--- src/rtl/exec_pkg.sv ---
// Shared encodings for the EX stage: ALU op codes, MDU op codes, forwarding selects, MDU states.
package exec_pkg;
  localparam logic [3:0] ALU_AND  = 4'b0000;
  localparam logic [3:0] ALU_OR   = 4'b0001;
  localparam logic [3:0] ALU_ADD  = 4'b0010;
  localparam logic [3:0] ALU_XOR  = 4'b0011;
  localparam logic [3:0] ALU_LUI  = 4'b0100;
  localparam logic [3:0] ALU_SUB  = 4'b0110;
  localparam logic [3:0] ALU_SLT  = 4'b0111;
  localparam logic [3:0] ALU_SLL  = 4'b1000;
  localparam logic [3:0] ALU_SRL  = 4'b1001;
  localparam logic [3:0] ALU_SRA  = 4'b1010;
  localparam logic [3:0] ALU_SLTU = 4'b1011;
  localparam logic [3:0] ALU_NOR  = 4'b1100;

  localparam logic [2:0] MD_NONE  = 3'd0;
  localparam logic [2:0] MD_MULT  = 3'd1;
  localparam logic [2:0] MD_MULTU = 3'd2;
  localparam logic [2:0] MD_DIV   = 3'd3;
  localparam logic [2:0] MD_DIVU  = 3'd4;
  localparam logic [2:0] MD_MFHI  = 3'd5;
  localparam logic [2:0] MD_MFLO  = 3'd6;

  localparam logic [1:0] FW_NONE = 2'b00;
  localparam logic [1:0] FW_MEM  = 2'b10;
  localparam logic [1:0] FW_WB   = 2'b01;

  typedef enum logic [1:0] {MDU_IDLE, MDU_RUN, MDU_FIX} mdu_state_e;
endpackage

--- src/rtl/mul_div_unit.sv ---
// Iterative 1-bit/cycle multiply (shift-add) and restoring divide on magnitudes; owns HI/LO.
// EXEC_MDU_EARLY_OUT_EN: multiplies leave RUN once the remaining multiplier bits are zero.
module mul_div_unit
  import exec_pkg::*;
#(
  parameter int DATA_W = 32
) (
  input  logic              clk,
  input  logic              reset,
  input  logic              start,
  input  logic [2:0]        op,
  input  logic [DATA_W-1:0] a,
  input  logic [DATA_W-1:0] b,
  output logic              busy,
  output logic [DATA_W-1:0] hi,
  output logic [DATA_W-1:0] lo
);
  mdu_state_e          state;
  logic [5:0]          cnt;
  logic                isDiv, negQ, negR, divZero;
  // mul: acc = product, mcand = shifted multiplicand, shReg = multiplier
  // div: acc[DATA_W-1:0] = remainder, mcand[DATA_W-1:0] = divisor, shReg = dividend/quotient
  logic [2*DATA_W-1:0] acc, mcand, mulSum;
  logic [DATA_W-1:0]   shReg, rawA, diff, magA, magB;
  logic [DATA_W:0]     remShift;
  logic                ge, sgnA, sgnB, isSigned, startDiv;

  assign busy     = (state != MDU_IDLE);
  assign isSigned = (op == MD_MULT) || (op == MD_DIV);
  assign startDiv = (op == MD_DIV) || (op == MD_DIVU);
  assign sgnA     = isSigned & a[DATA_W-1];
  assign sgnB     = isSigned & b[DATA_W-1];
  assign magA     = sgnA ? -a : a;
  assign magB     = sgnB ? -b : b;
  assign mulSum   = shReg[0] ? acc + mcand : acc;
  assign remShift = {acc[DATA_W-1:0], shReg[DATA_W-1]};
  assign ge       = remShift >= {1'b0, mcand[DATA_W-1:0]};
  assign diff     = remShift[DATA_W-1:0] - mcand[DATA_W-1:0];

  always_ff @(posedge clk) begin
    if (reset) begin
      state <= MDU_IDLE; cnt <= '0; hi <= '0; lo <= '0;
      acc <= '0; mcand <= '0; shReg <= '0; rawA <= '0;
      isDiv <= 1'b0; negQ <= 1'b0; negR <= 1'b0; divZero <= 1'b0;
    end else begin
      case (state)
        MDU_IDLE: if (start) begin
          isDiv   <= startDiv;
          negQ    <= sgnA ^ sgnB;
          negR    <= sgnA;
          divZero <= (b == '0);
          rawA    <= a;
          cnt     <= '0;
          acc     <= '0;
          mcand   <= startDiv ? {{DATA_W{1'b0}}, magB} : {{DATA_W{1'b0}}, magA};
          shReg   <= startDiv ? magA : magB;
          state   <= MDU_RUN;
        end
        MDU_RUN: begin
          cnt <= cnt + 6'd1;
          if (isDiv) begin
            acc[DATA_W-1:0] <= ge ? diff : remShift[DATA_W-1:0];
            shReg           <= {shReg[DATA_W-2:0], ge};
          end else begin
            acc   <= mulSum;
            mcand <= mcand << 1;
            shReg <= shReg >> 1;
          end
          if (cnt == 6'(DATA_W-1)) state <= MDU_FIX;
`ifdef EXEC_MDU_EARLY_OUT_EN
          else if (!isDiv && (shReg >> 1) == '0) state <= MDU_FIX;
`endif
        end
        MDU_FIX: begin
          if (!isDiv) begin
            {hi, lo} <= negQ ? -acc : acc;
          end else if (divZero) begin
            hi <= rawA;
            lo <= '1;
          end else begin
            lo <= negQ ? -shReg : shReg;
            hi <= negR ? -acc[DATA_W-1:0] : acc[DATA_W-1:0];
          end
          state <= MDU_IDLE;
        end
        default: state <= MDU_IDLE;
      endcase
    end
  end
endmodule

--- src/rtl/execute_stage.sv ---
// MIPS EX stage: forwarding muxes, ALU, MDU stall/operand hold and the EX/MEM register.
// EXEC_MDU_EARLY_OUT_EN (in mul_div_unit) shortens multiply busy time.
module execute_stage
  import exec_pkg::*;
#(
  parameter int DATA_W = 32,
  parameter int ADDR_W = 5
) (
  input  logic              clk,
  input  logic              reset,
  input  logic [1:0]        fw_alu1,
  input  logic [1:0]        fw_alu2,
  input  logic [DATA_W-1:0] rs_dataE,
  input  logic [DATA_W-1:0] rt_dataE,
  input  logic [DATA_W-1:0] imm_extE,
  input  logic              alu_srcE,
  input  logic [3:0]        alu_ctrlE,
  input  logic [2:0]        md_opE,
  input  logic              reg_writeE,
  input  logic              mem_writeE,
  input  logic              mem_to_regE,
  input  logic [ADDR_W-1:0] write_reg_addrE,
  input  logic [DATA_W-1:0] result_W,
  output logic              stallE,
  output logic [DATA_W-1:0] alu_resultM,
  output logic [DATA_W-1:0] write_dataM,
  output logic [ADDR_W-1:0] write_reg_addrM,
  output logic              reg_writeM,
  output logic              mem_writeM,
  output logic              mem_to_regM
);
  logic [DATA_W-1:0] srcA, srcB, opA, rtVal, opB, aluOut, hi, lo, holdA, holdB;
  logic [4:0]        shamt;
  logic              holdVld, busy, mduStart;

  function automatic logic [DATA_W-1:0] fwdSel(input logic [1:0] sel,
      input logic [DATA_W-1:0] idex, input logic [DATA_W-1:0] mem, input logic [DATA_W-1:0] wb);
    case (sel)
      FW_MEM:  return mem;
      FW_WB:   return wb;
      default: return idex;
    endcase
  endfunction

  assign srcA  = fwdSel(fw_alu1, rs_dataE, alu_resultM, result_W);
  assign srcB  = fwdSel(fw_alu2, rt_dataE, alu_resultM, result_W);
  // M/W producers drain while stalled, so the stalled instruction uses its captured operands
  assign opA   = holdVld ? holdA : srcA;
  assign rtVal = holdVld ? holdB : srcB;
  assign opB   = alu_srcE ? imm_extE : rtVal;
  assign shamt = imm_extE[10:6];

  assign stallE   = busy && (md_opE != MD_NONE);
  assign mduStart = !stallE && (md_opE inside {MD_MULT, MD_MULTU, MD_DIV, MD_DIVU});

  always_comb begin
    aluOut = '0;
    case (alu_ctrlE)
      ALU_AND:  aluOut = opA & opB;
      ALU_OR:   aluOut = opA | opB;
      ALU_ADD:  aluOut = opA + opB;
      ALU_XOR:  aluOut = opA ^ opB;
      ALU_LUI:  aluOut = opB << 16;
      ALU_SUB:  aluOut = opA - opB;
      ALU_SLT:  aluOut = {{(DATA_W-1){1'b0}}, $signed(opA) < $signed(opB)};
      ALU_SLTU: aluOut = {{(DATA_W-1){1'b0}}, opA < opB};
      ALU_NOR:  aluOut = ~(opA | opB);
      ALU_SLL:  aluOut = rtVal << shamt;
      ALU_SRL:  aluOut = rtVal >> shamt;
      ALU_SRA:  aluOut = $signed(rtVal) >>> shamt;
      default:  aluOut = '0;
    endcase
  end

  mul_div_unit #(.DATA_W(DATA_W)) uMdu (
    .clk(clk), .reset(reset), .start(mduStart), .op(md_opE),
    .a(opA), .b(rtVal), .busy(busy), .hi(hi), .lo(lo)
  );

  always_ff @(posedge clk) begin
    if (reset) begin
      holdVld <= 1'b0; holdA <= '0; holdB <= '0;
    end else if (stallE && !holdVld) begin
      holdVld <= 1'b1; holdA <= srcA; holdB <= srcB;
    end else if (!stallE) begin
      holdVld <= 1'b0;
    end
  end

  always_ff @(posedge clk) begin
    if (reset || stallE) begin
      alu_resultM <= '0; write_dataM <= '0; write_reg_addrM <= '0;
      reg_writeM <= 1'b0; mem_writeM <= 1'b0; mem_to_regM <= 1'b0;
    end else begin
      alu_resultM     <= (md_opE == MD_MFHI) ? hi : (md_opE == MD_MFLO) ? lo : aluOut;
      write_dataM     <= rtVal;
      write_reg_addrM <= write_reg_addrE;
      reg_writeM      <= reg_writeE;
      mem_writeM      <= mem_writeE;
      mem_to_regM     <= mem_to_regE;
    end
  end
endmodule

--- config.mk ---
export PLATFORM = ihp-sg13g2
export DESIGN_NAME = execute_stage
export DESIGN_NICKNAME = d
export VERILOG_FILES = /design/src/rtl/exec_pkg.sv /design/src/rtl/mul_div_unit.sv /design/src/rtl/execute_stage.sv
export SDC_FILE = /design/constraint.sdc
export NUM_CORES = 2
export LEC_CHECK = 0
export BUFFER_PORTS_ARGS = -buffer_cell sg13g2_buf_1
export CAP_MARGIN = 20
export CELL_PAD_IN_SITES_DETAIL_PLACEMENT = 1
export CELL_PAD_IN_SITES_GLOBAL_PLACEMENT = 2
export CORE_AREA = 18 18 534 537
export CTS_BUF_LIST = sg13g2_buf_4 sg13g2_buf_8
export DETAILED_ROUTE_END_ITERATION = 12
export DIE_AREA = 0 0 552 555
export GPL_ROUTABILITY_DRIVEN = 0
export PLACE_DENSITY_LB_ADDON = 0.1
export SETUP_SLACK_MARGIN = 0.05
export SLEW_MARGIN = 20
export SYNTH_ARGS = -nofsm -noshare
export SYNTH_HDL_FRONTEND = slang
export SYNTH_HIERARCHICAL = 1
export SYNTH_SLANG_ARGS = --single-unit
export TNS_END_PERCENT = 10
--- constraint.sdc ---
create_clock -name clk -period 5.3 [get_ports clk]
set_input_delay 1.06 -clock clk [delete_from_list [all_inputs] [get_ports clk]]
set_output_delay 1.06 -clock clk [all_outputs]
set_load 0.02 [all_outputs]
==> metrics <==
status=completed; sequential-to-total area share from yosys stat=26.80%; Sequential Power Share=47.8%; initial antenna violation count=5; max incr delay on CP=400 ps; 1st-iter DRT viols=2726; Placed Cells=6334; CTS H-tree lvls=3; worst hold endpoint=holdB[2]; Finished Layout Cells=6419; worst setup path startpoint=fw_alu2[0]; max-cap viol count=0; worst skew pair latency=410 ps; Crit path arrival time=5030 ps; unrepaired setup endpoints after global routing=no; vias per inst=6.618; sw frac=32.90%; DR WL/cell=44.21 µm; Final WS setup=506.6 ps; gr usage total=11.64%; DR pass1 iterations=5; Netlist Area Pre-Place=74030 µm²; die area=306400 µm²; Port Buffers=222; setup_tns=0 ps; Post-synth top flop=dfrbpq_1; CTS tree=done; Max Slew Vio Count=0; P per Cell Area=120.3 nW/µm²; most common cell after layout, fill and taps aside=buf_1; Hold Vio Cnt, Final=0; WP data required=5540 ps; root buf cell=buf_8; Top-Level Pins=223; Post-CTS Setup Bufs=0; multi-input logic area=46370 µm²; P_int=6285 µW; clk buf depth=3; FILL cells=20410; reg2reg setup slack=1020 ps; Finished Cell Area=77970 µm²; WHS Path Cells=2; HP Class=flip-flop to flip-flop; DRT Wirelength=283800 µm; Register Area=19840 µm²; DRC viols=0; RR Startpoint=holdVld; Avg Inst Size Synth=12.64 µm²; R2R depth=18; Clk network pwr share=20.7%; Syn-to-layout area delta=5.319%; Routed Antenna Nets=0; Worst-path clk slew=40 ps; Syn Inst Count=5856; peak supply drop=0.006630 V; leakage dissipation=11.47 µW; share of cells above drive strength 1=2.478%; Initial Utilization=27.73%; placed cell area=76260 µm²; detailed-placement wirelength estimate=242000 µm; total number of vias=42480; CTS buffer count=63; endpoints failing setup=0; total core area=267000 µm²; CTS Hold Bufs=0; WS Path Type=input port to flip-flop; crit-path cells=buf_1 -> buf_2 -> buf_1 -> mux2_1 -> mux2_2 -> a221oi_1 -> buf_1 -> buf_1 -> or2_1 -> a221oi_1 -> nor3_1 -> o21ai_1 -> nor3_1 -> a22oi_1 -> buf_1 -> a221oi_1 -> a21oi_1 -> nor2_1 -> xor2_1 -> a221oi_1 -> a221oi_1; end of the worst register-to-register path=alu_resultM[22]; grt total ovfl=0; commonest cells after routing, fill and taps aside=buf_1 (825), nand2_1 (806), o21ai_1 (589), nor2_1 (536), a21oi_1 (517); number of tapcells=0; combinational power share=31.5%; flops & latches, synth=405; Max Fclk=208.6 MHz; Worst Skew=43.76 ps; switching pwr=3087 µW; largest net degree at the start of global routing=9; vias in the first global route=43760; worst hold slack=296.7 ps; Slew headroom=66.97%; NumNets Final=6549; clk sinks=405; Least-Margin Pin Slew=828.3 ps; Tcrit/Tclk final=90.44%; dpl ws=124.6 ps; Die Wd=552 µm; first-pass GRT wire length=391300 µm; cts repair resizes=0; Crit-path slowest cell=a221oi_1; std cell rows=137; Die H=555 µm; Synth cell types=43; max-fanout violation count=0; Tmin final=4793 ps; CP Max Fanout=8; CP Launch Type=input port; HP Start=holdB[2]; yosys warns=4; CP endpoint kind=flip-flop
[synthesized netlist by cell type (all sizes together), types with 20 or more instances]
cell | instances | area, µm²
or3 | 30 | 381.0
o21ai | 589 | 5343
xor2 | 142 | 2061
and2 | 102 | 927.2
nor3 | 134 | 1274
nor4 | 43 | 598.8
nand2 | 808 | 5871
mux2 | 362 | 6575
buf | 772 | 6893
inv | 167 | 916.3
dfrbpq | 405 | 19840
nand4 | 29 | 315.7
or2 | 98 | 889.1
nand2b | 124 | 1141
xnor2 | 253 | 3672
a221oi | 146 | 2119
a21oi | 534 | 4937
nor2b | 74 | 682.2
a22oi | 158 | 1714
nor2 | 545 | 3988
and3 | 24 | 304.8
nand3 | 171 | 1551
or4 | 35 | 508.0
nand3b | 20 | 254.0
a21o | 78 | 996.1
[area by class of cell]
class / count / area share [%]
multi-input combinational: 4510 / 59.47
sequential: 405 / 25.45
timing repair buffer: 847 / 7.957
tie: 405 / 3.770
clock buffer: 68 / 2.057
inverter: 167 / 1.175
clock inverter: 15 / 0.1117
antenna: 2 / 0.01396
[logic make-up (layout without fill, tap and decap cells)]
kind of cell	count (synthesis)	after routing	share of synthesized area, %
DFF	405	405	26.80
and+or+nand+nor	2244	2244	25.38
buffers and inverters	939	1097	10.55
other	2	407	0.01961
muxes	366	366	9.089
AOI/OAI and AO/OA	1505	1505	20.41
xor gates and xnor gates	395	395	7.746
[stage by stage]
step | utilization (%) | power [µW]
2_1_floorplan | - | 6493
3_3_place_gp | 28.57 | 7472
3_5_place_dp | 28.57 | 7474
4_1_cts | 29.20 | 9408
5_1_grt | 29.20 | 9841
6_report | 29.20 | 9383
[power by group through the flow]
stage / combinational [µW] / sequential [µW] / clock (µW)
final: 2960 / 4490 / 1940
after global placement: 2940 / 4530 / 0
after detailed placement: 2940 / 4540 / 0
after CTS: 2950 / 4490 / 1970
after floorplan: 2040 / 4450 / 0
after global routing: 3250 / 4500 / 2090
[per-layer routing]
| metal | vias up | track usage [%] | routed length, µm | part of all wire (%) |
|---|---|---|---|---|
| Metal4 | 22 | 0.7301 | 12320 | 4.3 |
| Metal1 | 20820 | - | - | - |
| Metal5 | - | 0 | 228 | 0.080 |
| Metal2 | 20640 | 28.21 | 146400 | 52 |
| Metal3 | 993 | 18.52 | 124900 | 44 |
[worst max-delay path by stage]
stage / cells past startpoint / slack [ps] / endpoint
after floorplan: 28 / 1140 / uMdu/mcand[31]
after global placement: 21 / 240 / alu_resultM[22]
after detailed placement: 21 / 120 / alu_resultM[22]
after CTS: 21 / 590 / alu_resultM[22]
after global routing: 21 / 280 / alu_resultM[22]
final: 21 / 510 / alu_resultM[22]
[registers in the layout, summed over array words and instances, names as in the netlist, 2 cells and up]
name             cells
uMdu/acc            64
uMdu/mcand          64
alu_resultM         32
holdA               32
holdB               32
uMdu/hi             32
uMdu/lo             32
uMdu/rawA           32
uMdu/shReg          32
write_dataM         32
uMdu/cnt             6
write_reg_addrM      5
uMdu/state           2
[worst max-delay path: cells and delay by family]
family | cells | cell delay [ps]
compound gates | 8 | 1740
buf+inv | 6 | 1200
simple gates | 4 | 500
mux | 2 | 400
xor+xnor | 1 | 140
Power figures use the tool's default switching activity.
